==> src/rtl/bus_encoder_pkg.sv <==
// Shared constants and types for the bus-select priority encoder.
package bus_encoder_pkg;

  localparam int unsigned N_SRC  = 24;
  localparam int unsigned CODE_W = 5;
  localparam int unsigned CNT_W  = 8;

  localparam logic [CODE_W-1:0] NONE_CODE = 5'd31;

  localparam int unsigned R0_SRC    = 0;
  localparam int unsigned R15_SRC   = 15;
  localparam int unsigned HI_SRC    = 16;
  localparam int unsigned LO_SRC    = 17;
  localparam int unsigned ZHIGH_SRC = 18;
  localparam int unsigned ZLOW_SRC  = 19;
  localparam int unsigned PC_SRC    = 20;
  localparam int unsigned MDR_SRC   = 21;
  localparam int unsigned INPORT_SRC = 22;
  localparam int unsigned C_SRC     = 23;

  typedef enum logic {
    EMPTY = 1'b0,
    FULL  = 1'b1
  } enc_state_e;

endpackage

==> src/rtl/bus_encoder_if.sv <==
// Source-enable input handshake, select-code output handshake and error status.
interface bus_encoder_if
  import bus_encoder_pkg::*;
#(
  parameter int unsigned N_SRC  = bus_encoder_pkg::N_SRC,
  parameter int unsigned CODE_W = bus_encoder_pkg::CODE_W,
  parameter int unsigned CNT_W  = bus_encoder_pkg::CNT_W
);
  logic [N_SRC-1:0]  src_out;
  logic              in_valid;
  logic              in_ready;
  logic [CODE_W-1:0] sel_code;
  logic              sel_valid;
  logic              sel_ready;
  logic              sel_none;
  logic              sel_conflict;
  logic              err_sticky;
  logic              err_clr;
  logic [CNT_W-1:0]  conflict_cnt;

  modport master (
    output src_out, in_valid, sel_ready, err_clr,
    input  in_ready, sel_code, sel_valid, sel_none, sel_conflict,
           err_sticky, conflict_cnt
  );

  modport slave (
    input  src_out, in_valid, sel_ready, err_clr,
    output in_ready, sel_code, sel_valid, sel_none, sel_conflict,
           err_sticky, conflict_cnt
  );
endinterface

==> src/rtl/bus_encoder_prio_enc.sv <==
// Combinational lowest-index-wins encoder with none/conflict detection.
module bus_prio_enc
  import bus_encoder_pkg::*;
#(
  parameter int unsigned N_SRC  = bus_encoder_pkg::N_SRC,
  parameter int unsigned CODE_W = bus_encoder_pkg::CODE_W
) (
  input  logic [N_SRC-1:0]  src_i,
  output logic [CODE_W-1:0] code_o,
  output logic              none_o,
  output logic              conflict_o
);
  logic seen;

  // Scanning upward and latching only the first hit gives lowest-index priority.
  always_comb begin
    code_o     = '1;
    conflict_o = 1'b0;
    seen       = 1'b0;
    for (int unsigned i = 0; i < N_SRC; i++) begin
      if (src_i[i]) begin
        if (seen) begin
          conflict_o = 1'b1;
        end else begin
          code_o = CODE_W'(i);
          seen   = 1'b1;
        end
      end
    end
    none_o = ~seen;
  end
endmodule

==> src/rtl/bus_encoder.sv <==
// One-entry registered stage holding the bus-select code, plus conflict tracking.
module bus_encoder
  import bus_encoder_pkg::*;
#(
  parameter int unsigned N_SRC  = bus_encoder_pkg::N_SRC,
  parameter int unsigned CODE_W = bus_encoder_pkg::CODE_W,
  parameter int unsigned CNT_W  = bus_encoder_pkg::CNT_W
) (
  input logic         clock,
  input logic         clear,
  bus_encoder_if.slave bus
);
  enc_state_e        state_q, state_d;
  logic [CODE_W-1:0] code_q, code_d;
  logic              none_q, none_d;
  logic              conf_q, conf_d;
  logic              err_q, err_d;
  logic [CNT_W-1:0]  cnt_q, cnt_d;

  logic [CODE_W-1:0] enc_code;
  logic              enc_none;
  logic              enc_conf;
  logic              accept;

  bus_prio_enc #(
    .N_SRC  (N_SRC),
    .CODE_W (CODE_W)
  ) u_prio (
    .src_i      (bus.src_out),
    .code_o     (enc_code),
    .none_o     (enc_none),
    .conflict_o (enc_conf)
  );

  assign bus.in_ready     = (state_q == EMPTY) || bus.sel_ready;
  assign accept           = bus.in_valid && bus.in_ready;
  assign bus.sel_valid    = (state_q == FULL);
  assign bus.sel_code     = code_q;
  assign bus.sel_none     = none_q;
  assign bus.sel_conflict = conf_q;
  assign bus.err_sticky   = err_q;
  assign bus.conflict_cnt = cnt_q;

  always_ff @(posedge clock or posedge clear) begin
    if (clear) begin
      state_q <= EMPTY;
      code_q  <= '1;
      none_q  <= 1'b0;
      conf_q  <= 1'b0;
      err_q   <= 1'b0;
      cnt_q   <= '0;
    end else begin
      state_q <= state_d;
      code_q  <= code_d;
      none_q  <= none_d;
      conf_q  <= conf_d;
      err_q   <= err_d;
      cnt_q   <= cnt_d;
    end
  end

  always_comb begin
    state_d = state_q;
    code_d  = code_q;
    none_d  = none_q;
    conf_d  = conf_q;
    err_d   = err_q;
    cnt_d   = cnt_q;

    if (accept) begin
      state_d = FULL;
      code_d  = enc_code;
      none_d  = enc_none;
      conf_d  = enc_conf;
    end else if (state_q == FULL && bus.sel_ready) begin
      // Draining restores the idle values so EMPTY always reads as "drive zero".
      state_d = EMPTY;
      code_d  = '1;
      none_d  = 1'b0;
      conf_d  = 1'b0;
    end

    if (bus.err_clr) begin
      err_d = 1'b0;
      cnt_d = '0;
    end else if (accept && enc_conf) begin
      err_d = 1'b1;
      if (cnt_q != '1) cnt_d = cnt_q + CNT_W'(1);
    end
  end
endmodule

==> src/flat_wrapper.sv <==
// flat-port wrapper written by rule: the top's interface ports become plain ports
module bus_encoder_flat import bus_encoder_pkg::*;
#(
  parameter int unsigned N_SRC  = bus_encoder_pkg::N_SRC,
  parameter int unsigned CODE_W = bus_encoder_pkg::CODE_W,
  parameter int unsigned CNT_W  = bus_encoder_pkg::CNT_W
)
  (clock, clear, bus_src_out, bus_in_valid, bus_sel_ready, bus_err_clr, bus_in_ready, bus_sel_code, bus_sel_valid, bus_sel_none, bus_sel_conflict, bus_err_sticky, bus_conflict_cnt);
  bus_encoder_if #(.N_SRC(N_SRC), .CODE_W(CODE_W), .CNT_W(CNT_W)) bus_i ();
  input logic clock;
  input logic clear;
  input wire logic [$bits(bus_i.src_out)-1:0] bus_src_out;
  input wire logic [$bits(bus_i.in_valid)-1:0] bus_in_valid;
  input wire logic [$bits(bus_i.sel_ready)-1:0] bus_sel_ready;
  input wire logic [$bits(bus_i.err_clr)-1:0] bus_err_clr;
  output wire logic [$bits(bus_i.in_ready)-1:0] bus_in_ready;
  output wire logic [$bits(bus_i.sel_code)-1:0] bus_sel_code;
  output wire logic [$bits(bus_i.sel_valid)-1:0] bus_sel_valid;
  output wire logic [$bits(bus_i.sel_none)-1:0] bus_sel_none;
  output wire logic [$bits(bus_i.sel_conflict)-1:0] bus_sel_conflict;
  output wire logic [$bits(bus_i.err_sticky)-1:0] bus_err_sticky;
  output wire logic [$bits(bus_i.conflict_cnt)-1:0] bus_conflict_cnt;
  assign bus_i.src_out = bus_src_out;
  assign bus_i.in_valid = bus_in_valid;
  assign bus_i.sel_ready = bus_sel_ready;
  assign bus_i.err_clr = bus_err_clr;
  assign bus_in_ready = bus_i.in_ready;
  assign bus_sel_code = bus_i.sel_code;
  assign bus_sel_valid = bus_i.sel_valid;
  assign bus_sel_none = bus_i.sel_none;
  assign bus_sel_conflict = bus_i.sel_conflict;
  assign bus_err_sticky = bus_i.err_sticky;
  assign bus_conflict_cnt = bus_i.conflict_cnt;
  bus_encoder #(.N_SRC(N_SRC), .CODE_W(CODE_W), .CNT_W(CNT_W)) u_core (.clock(clock), .clear(clear), .bus(bus_i));
endmodule
==> config.mk <==
export PLATFORM = ihp-sg13g2
export DESIGN_NAME = bus_encoder_flat
export DESIGN_NICKNAME = d
export VERILOG_FILES = /design/src/rtl/bus_encoder_pkg.sv /design/src/rtl/bus_encoder_if.sv /design/src/rtl/bus_encoder_prio_enc.sv /design/src/rtl/bus_encoder.sv /design/src/flat_wrapper.sv
export SDC_FILE = /design/constraint.sdc
export NUM_CORES = 1
export LEC_CHECK = 0
export ABC_AREA = 1
export BUFFER_PORTS_ARGS = -buffer_cell sg13g2_buf_4
export CAP_MARGIN = 20
export CORE_UTILIZATION = 48
export DETAILED_ROUTE_END_ITERATION = 12
export GPL_ROUTABILITY_DRIVEN = 0
export PLACE_DENSITY_LB_ADDON = 0.25
export SLEW_MARGIN = 40
export SYNTH_ARGS = -nofsm -noshare
export SYNTH_HDL_FRONTEND = slang
export SYNTH_SLANG_ARGS = --single-unit
==> constraint.sdc <==
create_clock -name clock -period 2.17 [get_ports clock]
set_clock_uncertainty 0.1 [all_clocks]
set_input_delay 0.217 -clock clock [delete_from_list [all_inputs] [get_ports clock]]
set_output_delay 0.217 -clock clock [all_outputs]
set_load 0.05 [all_outputs]
==> ihp-sg13g2_excerpts/config.mk <==
# Excerpt of ihp-sg13g2/config.mk
# A value set with ?= is a default, which the design's own settings replace.
export DONT_USE_CELLS += \
sg13g2_lgcp_1 \
sg13g2_sighold \
sg13g2_slgcp_1 \
sg13g2_dfrbp_2
export MIN_ROUTING_LAYER    ?= Metal2
export MAX_ROUTING_LAYER    ?= Metal5
==> ihp-sg13g2_excerpts/tech.lef <==
# Excerpt of ihp-sg13g2/lef/sg13g2_tech.lef
LAYER Metal2
  TYPE ROUTING ;
  DIRECTION VERTICAL ;
  PITCH 0.48 ;
  WIDTH 0.20 ;
END Metal2
LAYER Metal3
  TYPE ROUTING ;
  DIRECTION HORIZONTAL ;
  PITCH 0.42 ;
  WIDTH 0.20 ;
END Metal3
LAYER Metal4
  TYPE ROUTING ;
  DIRECTION VERTICAL ;
  PITCH 0.48 ;
  WIDTH 0.20 ;
END Metal4
LAYER Metal5
  TYPE ROUTING ;
  DIRECTION HORIZONTAL ;
  PITCH 0.42 ;
  WIDTH 0.20 ;
END Metal5
# Excerpt of ihp-sg13g2/lef/sg13g2_stdcell.lef
SITE CoreSite
  CLASS CORE ;
  SIZE 0.48 BY 3.78 ;
END CoreSite
==> ihp-sg13g2_excerpts/setRC.tcl <==
# Excerpt of ihp-sg13g2/setRC.tcl
# Resistance in kohm and capacitance in pF, per um of wire. Final timing uses extracted values instead.
set_layer_rc -layer Metal2 -resistance 2.53519E-03 -capacitance 1.69121E-04
set_layer_rc -layer Metal3 -resistance 1.54329E-03 -capacitance 1.82832E-04
set_layer_rc -layer Metal4 -resistance 6.31424E-04 -capacitance 1.66454E-04
set_layer_rc -layer Metal5 -resistance 6.84051E-04 -capacitance 8.57431E-05
set_wire_rc -signal -resistance 2.07259E-03 -capacitance 1.73072E-04
set_wire_rc -clock -resistance 2.48603E-03 -capacitance 1.44812E-04
==> ihp-sg13g2_excerpts/cells.lib <==
/* Parts of the Liberty data used for synthesis and timing (excerpt, values as in the source). It
   holds, for a selection of cell families, the type with the most total area after synthesis of the
   first run. Some cells of the worst setup path after layout of the first run are included. Delay
   tables are given for some arcs of that path, cut to the rows and columns near its slews and
   loads. Further tables are examples, with their first few index points only. Everything else is
   left out. */
/* ihp-sg13g2/lib/sg13g2_stdcell_typ_1p20V_25C.lib */
library (sg13g2_stdcell_typ_1p20V_25C) {
  delay_model : table_lookup;
  capacitive_load_unit (1,pf);
  leakage_power_unit : "1pW";
  time_unit : "1ns";
  voltage_unit : "1V";
  nom_temperature : 25;
  nom_voltage : 1.2;
  operating_conditions (sg13g2_stdcell_typ_1p20V_25C) {
    process : 1;
    temperature : 25;
    voltage : 1.2;
  }
  lu_table_template (TIMING_DELAY_7x7ds1) {
    variable_1 : input_net_transition;
    variable_2 : total_output_net_capacitance;
  }
  power_lut_template (passive_POWER_7x1ds1) {
    variable_1 : input_transition_time;
  }
  cell (sg13g2_a21oi_1) {
    area : 9.072;
    pin (Y) {
      direction : "output";
      function : "!((A1*A2)+B1)";
      max_capacitance : 0.3;
      timing () {
        related_pin : "A1";
        timing_sense : negative_unate;
        timing_type : combinational;
        cell_rise (TIMING_DELAY_7x7ds1) {
          index_1 ("0.0186, 0.0966, 0.174");
          index_2 ("0.001, 0.0234, 0.039");
          values ( \
            "0.0469102, 0.178703, 0.268736", \
            "0.0726478, 0.211162, 0.301619", \
            "0.0867366, 0.238452, 0.33006" \
          );
        }
      }
    }
    pin (A1) {
      direction : "input";
      capacitance : 0.00301392;
    }
    pin (A2) {
      direction : "input";
      capacitance : 0.00304949;
    }
    pin (B1) {
      direction : "input";
      capacitance : 0.00287829;
    }
  }
  cell (sg13g2_buf_4) {
    area : 14.5152;
    pin (X) {
      direction : "output";
      function : "A";
      max_capacitance : 1.2;
      timing () {
        related_pin : "A";
        timing_sense : positive_unate;
        timing_type : combinational;
        cell_fall (TIMING_DELAY_7x7ds1) {
          index_1 ("0.0186, 0.0966, 0.174");
          index_2 ("0.001, 0.0936");
          values ( \
            "0.0624446, 0.126646", \
            "0.0998451, 0.165055", \
            "0.124525, 0.191821" \
          );
        }
      }
    }
    pin (A) {
      direction : "input";
      capacitance : 0.00370215;
    }
  }
  cell (sg13g2_dfrbpq_1) {
    area : 48.9888;
    cell_leakage_power : 510.516;
    pin (Q) {
      direction : "output";
      function : "IQ";
      max_capacitance : 0.3;
    }
    pin (CLK) {
      direction : "input";
      capacitance : 0.00276968;
      internal_power () {
        rise_power (passive_POWER_7x1ds1) {
          index_1 ("0.0186, 0.0966, 0.174");
          values ( \
            "0.0110468, 0.0106605, 0.0106869" \
          );
        }
      }
    }
    pin (D) {
      direction : "input";
      capacitance : 0.00141962;
    }
    pin (RESET_B) {
      direction : "input";
      capacitance : 0.00508666;
    }
    ff (IQ,IQN) {
      clear : "RESET_B'";
      clocked_on : "CLK";
      next_state : "D";
    }
  }
  cell (sg13g2_inv_1) {
    area : 5.4432;
    cell_leakage_power : 63.0032;
    pin (Y) {
      direction : "output";
      function : "!(A)";
      max_capacitance : 0.3;
      timing () {
        related_pin : "A";
        timing_sense : negative_unate;
        timing_type : combinational;
        cell_rise (TIMING_DELAY_7x7ds1) {
          index_1 ("0.0186, 0.0966");
          index_2 ("0.001, 0.0234");
          values ( \
            "0.0205647, 0.0848969", \
            "0.0398334, 0.127379" \
          );
        }
      }
    }
    pin (A) {
      direction : "input";
      capacitance : 0.00286745;
    }
  }
  cell (sg13g2_nand2_1) {
    area : 7.2576;
    cell_leakage_power : 81.2456;
    pin (Y) {
      direction : "output";
      function : "!(A*B)";
      max_capacitance : 0.3;
    }
    pin (A) {
      direction : "input";
      capacitance : 0.00288593;
    }
    pin (B) {
      direction : "input";
      capacitance : 0.00297812;
    }
  }
  cell (sg13g2_nand3_1) {
    area : 9.072;
    pin (Y) {
      direction : "output";
      function : "!(A*B*C)";
      max_capacitance : 0.3;
      timing () {
        related_pin : "C";
        timing_sense : negative_unate;
        timing_type : combinational;
        cell_fall (TIMING_DELAY_7x7ds1) {
          index_1 ("0.0186, 0.0966");
          index_2 ("0.001, 0.0234");
          values ( \
            "0.0571511, 0.192513", \
            "0.0828929, 0.223763" \
          );
        }
      }
    }
    pin (A) {
      direction : "input";
      capacitance : 0.00287977;
    }
    pin (B) {
      direction : "input";
      capacitance : 0.00300949;
    }
    pin (C) {
      direction : "input";
      capacitance : 0.00297917;
    }
  }
  cell (sg13g2_nor2_1) {
    area : 7.2576;
    cell_leakage_power : 82.9235;
    pin (Y) {
      direction : "output";
      function : "!(A+B)";
      max_capacitance : 0.3;
    }
    pin (A) {
      direction : "input";
      capacitance : 0.00304068;
    }
    pin (B) {
      direction : "input";
      capacitance : 0.00291906;
    }
  }
  cell (sg13g2_nor2_2) {
    area : 10.8864;
    pin (Y) {
      direction : "output";
      function : "!(A+B)";
      max_capacitance : 0.3;
      timing () {
        related_pin : "B";
        timing_sense : negative_unate;
        timing_type : combinational;
        cell_rise (TIMING_DELAY_7x7ds1) {
          index_1 ("0.0186, 0.0966, 0.174, 0.3294");
          index_2 ("0.001, 0.0234, 0.039, 0.0648");
          values ( \
            "0.0310609, 0.0993172, 0.144975, 0.219761", \
            "0.0515849, 0.133242, 0.179925, 0.255235", \
            "0.062146, 0.161613, 0.212425, 0.289809", \
            "0.0767924, 0.204997, 0.266687, 0.354271" \
          );
        }
      }
    }
    pin (A) {
      direction : "input";
      capacitance : 0.00580332;
    }
    pin (B) {
      direction : "input";
      capacitance : 0.00560432;
    }
  }
}
---- Use of the excerpt's cells after synthesis of the first run ----
instances and area
  cell type                      number  total area (um^2)
  dfrbpq_1                       17      832.8
  nand2_1                        47      341.1
  inv_1                          37      201.4
  nand3_1                        16      145.2
  nor2_1                         20      145.2
  a21oi_1                        14      127.0
  nor2_2                         5       54.4
  types not in the excerpt (18)  59      609.6
  all cells                      215     2,456.7

---- Cell delays on the worst setup path of the routed design of the first run ----
Loads are pin plus wire capacitance. Wire resistance can move a delay away from a plain table lookup.
launch
  kind .................................... input to register
  input arrival ........................... 0.2170 ns
arcs
  cell type  pins   transitions  wire delay to the input (ns)  input transition (ns)  load (pF)  arc delay (ns)
  buf_4      A->X   fall->fall   0.0000                        0.0001                 0.0103     0.0600
  inv_1      A->Y   fall->rise   0.0000                        0.0222                 0.0100     0.0476
  nand4_1    D->Y   rise->fall   0.0000                        0.0472                 0.0097     0.1618
  nor2_2     B->Y   fall->rise   0.0001                        0.1394                 0.0078     0.0852
  nand3_1    C->Y   rise->fall   0.0001                        0.0681                 0.0047     0.0963
  buf_4      A->X   fall->fall   0.0000                        0.0671                 0.0169     0.0968
  nor2_2     B->Y   fall->rise   0.0003                        0.0287                 0.0099     0.0614
  nand2_2    A->Y   rise->fall   0.0001                        0.0605                 0.0093     0.0593
  nor2_2     B->Y   fall->rise   0.0000                        0.0454                 0.0092     0.0647
  nand2b_2   B->Y   rise->fall   0.0001                        0.0577                 0.0100     0.0600
  nor2_2     B->Y   fall->rise   0.0001                        0.0473                 0.0344     0.1438
  nand2b_1   B->Y   rise->fall   0.0004                        0.1558                 0.0040     0.0881
  a21oi_1    A1->Y  fall->rise   0.0000                        0.0515                 0.0036     0.0734
  nand2_1    B->Y   rise->fall   0.0000                        0.0567                 0.0041     0.0609
  nand2_1    A->Y   fall->rise   0.0000                        0.0382                 0.0074     0.0480
  nand2_2    A->Y   rise->fall   0.0001                        0.0428                 0.0090     0.0529
  nand2_2    A->Y   fall->rise   0.0002                        0.0437                 0.0073     0.0366
  nand2_2    A->Y   rise->fall   0.0001                        0.0317                 0.0063     0.0434
  nand2_2    A->Y   fall->rise   0.0000                        0.0328                 0.0067     0.0326
  nand2_2    A->Y   rise->fall   0.0000                        0.0459                 0.0064     0.0478
  nand3_1    A->Y   fall->rise   0.0000                        0.0355                 0.0206     0.0900
  buf_1      A->X   rise->rise   0.0003                        0.1088                 0.0112     0.1164
  nand3_1    A->Y   rise->fall   0.0001                        0.0558                 0.0039     0.0743
  nand2_1    B->Y   fall->rise   0.0000                        0.0618                 0.0029     0.0471
end of the path
  arrival ................................. 1.9672 ns
  required time ........................... 2.1473 ns
  setup slack ............................. 0.1802 ns

==> metrics.cfg, run 1 <==
[worst_setup_path]
beginning_of_the_critical_path=bus_src_out[4]
worst-r2r-cell-count=15
critical_path.reg2reg.endpoint=u_core.bus.conflict_cnt[5]
cp.required_ns=2.15
critPathArrivalTime_ns=1.97
rrSetupSlack_ns=0.60
endpoint_kind=register
cp-start-kind=input port
critPathCapture=u_core.bus.conflict_cnt[5]
category_of_the_most_critical_setup_path=input port to register
critical_path_peak_fanout=7
crit-reg2reg-launch=u_core.bus.conflict_cnt[0]

[timing]
final-max-slew-violation-count=0
report.final.setup_viol=0
fmax_mhz=503
share_of_the_cycle_needed_by_the_critical_path_after_routing_pct=91.7
drv_fanout=0
finalWorstSetupSlack_ns=0.180
timing.final.crit_period_ns=1.99
worst_slew_margin_pct=85.5
worst_margin_pin_slew_ns=0.362
final-hold-violation-count=0

[yosys]
synth.yosys.warnings=1
synthesis.area_per_instance_um2=11.4
synth.cell_area_mm2=0.00246
synth_nets=244
synth.lib_cells_used.distinct=25
synth.yosys.seq_area_share_pct=33.9
postSynthCellCount=215
dominantRegCellSynth=sg13g2_dfrbpq_1
synth.ff_latch_count=17

[floorplan]
number_of_primary_i_o_pins=47
nWellTaps=0
dieArea_mm2=0.0114
core-area_mm2=0.00483
floorplan.die.height_um=107
initial_utilization_pct=50.8
die-width_um=107
placementRows=18

[cts]
worst_skew_pair.late_latency_ns=0.19
cts_root_buf=sg13g2_buf_4
cts.hold.buffers_added=0
clk_path_buf_depth=2
cts.reportedPaths.clkPinSlew_ns=0.04
clock_sink_count=17
tritoncts.num_buffers=5
tritoncts=done
cts_max_level=2

[global_route]
first_global_vias=1472
grt_first_pass_wirelength_mm=8.33
global_route.overflow_total=0
grt_start_max_net_pins=9
grt_usage_pct=6.78
grt_antenna_before_repair=0

[route]
totalWireLength_mm=5.08
drt.antenna.violating_nets=0
num_vias=1492
routed_wire_length_per_instance_um=17.8
drt-initial-drc-count=97
viasPerCell=5.22
dr.pass1.iters=4
drc_errors=0

[final_layout]
final_cell_area_mm2=0.00333
layout.filler_cells=273
insertedDiodeCount=0
most_common_library_cell_in_the_layout_ignoring_fill_and_taps=sg13g2_buf_4
drive_gt1_share_pct=24.1
post_layout_nonfiller_instances=286
final_net_count=314
synthToLayoutAreaGrowth_pct=35.6
layout.cells.most_common_list=52 x sg13g2_buf_4, 47 x sg13g2_nand2_1, 40 x sg13g2_inv_1

[worst_hold_path]
min_path_type=input port to register
holdCritStartpoint=bus_err_clr
timing.hold.worst_path_depth=2

[placed_design]
detailed_place_hpwl_mm=4.26
place.port_buffers=46
post_dp_cell_area_mm2=0.00320
placed_cells=273
dp_worst_setup_slack_ns=-0.0440

[power_and_ir_drop]
power.leakage_uw=0.109
cellPowerDensity_mw_per_mm2=236
worst_ir_drop_vdd_mv=3.73

[outcome]
outcome=complete, no violations

[run]
max-cap-violations=0

## flip-flops by register name (all words and copies together) (netlist names)
name	flops
u_core.bus.conflict_cnt	8
u_core.bus.err_sticky	1
u_core.bus.sel_code	5
u_core.bus.sel_conflict	1
u_core.bus.sel_none	1
u_core.bus.sel_valid	1
## synth_stat cells, types with 5 or more instances
master	number	area, µm²
sg13g2_nand2_1	47	341
sg13g2_inv_1	37	201
sg13g2_nor2_1	20	145
sg13g2_dfrbpq_1	17	833
sg13g2_nand3_1	16	145
sg13g2_a21oi_1	14	127
sg13g2_o21ai_1	12	109
sg13g2_nor3_1	10	90.7
sg13g2_nand2_2	7	76.2
sg13g2_nand2b_1	5	45.4
sg13g2_nand4_1	5	54.4
sg13g2_nor2_2	5	54.4
sg13g2_nor4_1	5	54.4
## power by group
group	internal [µW]	switching [µW]
clock network	88.7	77.9
registers	445	7.07
logic	71.3	97.1
total	605	182
## layout make-up
| class | count | area, µm² | area share (%) |
|---|---|---|---|
| sequential | 17 | 833 | 25.0 |
| clock buffer | 5 | 72.6 | 2.18 |
| timing repair buffer | 65 | 813 | 24.4 |
| multi-input combinational | 157 | 1380 | 41.3 |
| inverter | 39 | 220 | 6.59 |
| clock inverter | 3 | 16.3 | 0.490 |
## metrics by stage
step / total power (µW) / util [%] / hold WS, ns / setup TNS, ns
floorplan: 548 / - / 0.168 / 0
global route: 823 / 68.9 / 0.0839 / -0.00437
detailed placement: 624 / 66.1 / 0.187 / -0.187
global placement: 622 / 66.1 / 0.182 / 0
CTS: 790 / 67.9 / 0.0839 / 0
finish: 787 / 68.9 / 0.0868 / 0
## metal layers
metal / vias to the layer above / global-route usage, % / wire length [µm]
Metal2: 623 / 17.7 / 2910
Metal4: 0 / 0 / 76
Metal3: 23 / 10.3 / 2100
Metal1: 846 / - / -
Metal5: - / 0 / 0
## repair_timing
item	in CTS	in global routing
endpoints found under the hold margin	0	0
setup buffers	0	5
endpoints found under the setup margin	0	6
gates resized for setup	0	1
## critical path, stage by stage
cell	delay, ns
sg13g2_buf_4	0.06
sg13g2_inv_1	0.05
sg13g2_nand4_1	0.16
sg13g2_nor2_2	0.09
sg13g2_nand3_1	0.10
sg13g2_buf_4	0.10
sg13g2_nor2_2	0.06
sg13g2_nand2_2	0.06
sg13g2_nor2_2	0.06
sg13g2_nand2b_2	0.06
sg13g2_nor2_2	0.14
sg13g2_nand2b_1	0.09
sg13g2_a21oi_1	0.07
sg13g2_nand2_1	0.06
sg13g2_nand2_1	0.05
sg13g2_nand2_2	0.05
sg13g2_nand2_2	0.04
sg13g2_nand2_2	0.04
sg13g2_nand2_2	0.03
sg13g2_nand2_2	0.05
sg13g2_nand3_1	0.09
sg13g2_buf_1	0.12
sg13g2_nand3_1	0.07
sg13g2_nand2_1	0.05
## logic make-up after synthesis
group / after synthesis / synth area share [%]
flip-flops: 17 / 33.9
AND/OR/NAND/NOR: 128 / 44.6
buffers and inverters: 41 / 10.2
AO/OA/AOI/OAI: 28 / 10.7
XOR/XNOR: 1 / 0.591
## worst min-delay path by stage
stage | slack [ns] | end
3_5_place_dp | 0.19 | u_core.bus.sel_code[2]
4_1_cts | 0.08 | u_core.bus.conflict_cnt[7]
6_report | 0.09 | u_core.bus.conflict_cnt[7]
2_1_floorplan | 0.17 | u_core.bus.sel_code[2]
3_3_place_gp | 0.18 | u_core.bus.sel_code[2]
5_1_grt | 0.08 | u_core.bus.conflict_cnt[7]
(Power assumes the default switching activity.)
==> run 2: changes to the inputs <==
clock period = 1.7 ns   (was 2.17 ns; I/O delays follow)
==> run 2 against run 1 <==
Against the previous run:
- the run now ends with negative setup slack unresolved
- final area up 18%
- flip-flop and latch count unchanged
- total power up 32%
- register-to-register slack worse by 0.49 ns
- sequential share of layout area down 3.8 points
- sequential power up 28%
- largest power group unchanged
==> metrics.cfg, run 2 (synthesis results as in run 1) <==
[outcome]
outcome=finished with violations  ; was complete, no violations
failing_checks=negative setup slack

[final_layout]
final_net_count=370  ; was 314
most_common_library_cell_in_the_layout_ignoring_fill_and_taps=sg13g2_buf_1  ; was sg13g2_buf_4
largest_reg_flops=8  ; unchanged
synthToLayoutAreaGrowth_pct=59.8  ; was 35.6%
insertedDiodeCount=0  ; unchanged
layout.filler_cells=209  ; was 273
final_cell_area_mm2=0.00393  ; was 0.00333 mm²
layout.cells.most_common_list=65 x sg13g2_buf_1, 49 x sg13g2_buf_4, 37 x sg13g2_inv_1  ; was 52 x sg13g2_buf_4, 47 x sg13g2_nand2_1, 40 x sg13g2_inv_1
drive_gt1_share_pct=28.1  ; was 24.1%
final_core_util_pct=81.2  ; was 68.9%
post_layout_nonfiller_instances=342  ; was 286

[power_and_ir_drop]
power.leakage_uw=0.0878  ; was 0.109 µW
worst_ir_drop_vdd_mv=8.11  ; was 3.73 mV
cellPowerDensity_mw_per_mm2=264  ; was 236 mW/mm²

[floorplan]
initial_utilization_pct=50.8  ; unchanged
nWellTaps=0  ; unchanged
floorplan.die.height_um=107  ; unchanged
core-area_mm2=0.00483  ; unchanged
dieArea_mm2=0.0114  ; unchanged
die-width_um=107  ; unchanged
placementRows=18  ; unchanged
number_of_primary_i_o_pins=47  ; unchanged

[global_route]
grt_first_pass_wirelength_mm=10.1  ; was 8.33 mm
grt_start_max_net_pins=9  ; unchanged
grt_usage_pct=7.93  ; was 6.78%
global_route.overflow_total=0  ; unchanged
grt_antenna_before_repair=0  ; unchanged
first_global_vias=1732  ; was 1,472

[timing]
final-hold-violation-count=0  ; unchanged
rsz_0062_raised_after_global_routing=true
drv_fanout=0  ; unchanged
final-max-slew-violation-count=0  ; unchanged
share_of_the_cycle_needed_by_the_critical_path_after_routing_pct=130
finalWorstSetupSlack_ns=-0.507  ; was 0.180 ns
setup_tns_final_ns=-5.25  ; was 0 ns
timing.final.crit_period_ns=2.21
report.final.setup_viol=12  ; was 0
worst_margin_pin_slew_ns=0.350  ; was 0.362 ns
worst_slew_margin_pct=86.0  ; was 85.5%
fmax_mhz=453

[worst_setup_path]
slowest_stage=sg13g2_nand3_1  ; was sg13g2_nand4_1
endpoint_kind=register  ; unchanged
max_stage_delay_ns=0.17  ; was 0.16 ns
worst-path-buf-inv=6  ; was 4
critical_path_peak_fanout=5  ; was 7
cp.required_ns=1.67  ; was 2.15 ns
category_of_the_most_critical_setup_path=input port to register  ; unchanged
critPathMostFrequentCell=sg13g2_nand2_2  ; unchanged
family_of_cells_with_the_greatest_summed_delay_on_the_critical_path=simple AND/OR/NAND/NOR gates  ; unchanged
cp-start-kind=input port  ; unchanged
critPathArrivalTime_ns=2.18  ; was 1.97 ns

[cts]
cts_root_buf=sg13g2_buf_4  ; unchanged
tritoncts=done  ; unchanged
worst_skew_pair.late_latency_ns=0.18  ; was 0.19 ns
cts.reportedPaths.clkPinSlew_ns=0.04  ; about the same
tritoncts.num_buffers=5  ; unchanged
clock_sink_count=17  ; unchanged
clk_path_buf_depth=2  ; unchanged
cts_max_level=2  ; unchanged

[placed_design]
place.port_buffers=46  ; unchanged
dp_worst_setup_slack_ns=-0.491  ; was -0.0440 ns
post_dp_cell_area_mm2=0.00342  ; was 0.00320 mm²
detailed_place_hpwl_mm=4.48  ; was 4.26 mm
placed_cells=303  ; was 273

[route]
dr.pass1.iters=4  ; unchanged
drt-initial-drc-count=149  ; was 97
drt.antenna.violating_nets=0  ; unchanged
num_vias=1903  ; was 1,492
totalWireLength_mm=6.80  ; was 5.08 mm
viasPerCell=5.56  ; was 5.22
routed_wire_length_per_instance_um=19.9  ; was 17.8 µm
drc_errors=0  ; unchanged

[worst_hold_path]
min_path_type=input port to register  ; unchanged

[run]
max-cap-violations=0  ; unchanged

-- run 2: cell count changes in the layout (fill, tap and decap cells not counted), moves of 3 or more --
| cell | previous run | this run |
|---|---|---|
| sg13g2_nand2_2 | 7 | 19 |
| sg13g2_buf_4 | 52 | 49 |
| sg13g2_buf_8 | 0 | 3 |
| sg13g2_buf_1 | 18 | 65 |
| sg13g2_buf_2 | 0 | 7 |
| sg13g2_inv_1 | 40 | 37 |
| sg13g2_nand2_1 | 47 | 35 |
-- run 2: worst register-to-register path, stage by stage, from the launching register on --
cell and delay, ns:
sg13g2_dfrbpq_1 0.24, sg13g2_nand2_1 0.08, sg13g2_inv_1 0.05, sg13g2_nand2_1 0.05
sg13g2_inv_1 0.06, sg13g2_nand2_1 0.05, sg13g2_inv_1 0.06, sg13g2_nand2_1 0.06
sg13g2_inv_1 0.06, sg13g2_nand2_1 0.07, sg13g2_nor2b_1 0.10, sg13g2_nand2_1 0.11
sg13g2_nand3_1 0.13, sg13g2_buf_1 0.11, sg13g2_nand2b_1 0.07, sg13g2_nor2b_1 0.08
-- run 2: final timing paths --
check	depth (start not counted)	startpoint	slack [ns]	end
setup reg to reg	15	u_core.bus.conflict_cnt[0]	0.11	u_core.bus.conflict_cnt[0]
min in group asynchronous	2	clear	0.14	u_core.bus.sel_none
hold / removal	2	bus_err_clr	0.05	u_core.bus.err_sticky
hold reg to reg	2	u_core.bus.sel_code[2]	0.20	u_core.bus.sel_code[2]
setup / recovery	28	bus_src_out[0]	-0.51	u_core.bus.conflict_cnt[0]
max in group asynchronous	3	clear	1.08	u_core.bus.sel_code[4]
-- run 2: area by class of cell --
class | instances | area (µm²) | share of cell area, %
Multi-Input combinational cell | 157 | 1440 | 36.7
Timing Repair Buffer | 121 | 1340 | 34.0
Sequential cell | 17 | 833 | 21.2
Inverter | 39 | 229 | 5.82
Clock buffer | 5 | 72.6 | 1.85
Clock inverter | 3 | 16.3 | 0.416
-- run 2: timing repair --
item	4_1_cts	5_1_grt
endpoints found under the setup margin	11	15
gates resized for setup	7	27
pin swaps	3	15
setup buffers	24	11
cloned	0	0
hold buffers	0	0
-- run 2: metrics by stage --
stage | hold slack [ns] | power (µW)
6_report | 0.0462 | 1040
5_1_grt | 0.0378 | 1080
3_3_place_gp | 0.181 | 802
4_1_cts | 0.0452 | 1020
3_5_place_dp | 0.186 | 805
2_1_floorplan | 0.168 | 700
-- run 2: metal layers --
| metal | routed length, µm | track usage (%) | vias up |
|---|---|---|---|
| Metal5 | 0 | 0 | - |
| Metal4 | 555 | 0 | 0 |
| Metal3 | 2580 | 10.9 | 109 |
| Metal2 | 3660 | 22.2 | 838 |
| Metal1 | - | - | 956 |
-- run 2: report_power, final --
group	internal, µW	switching [µW]	total (µW)
logic	107	137	244
registers	567	9.75	577
clock network	113	102	215
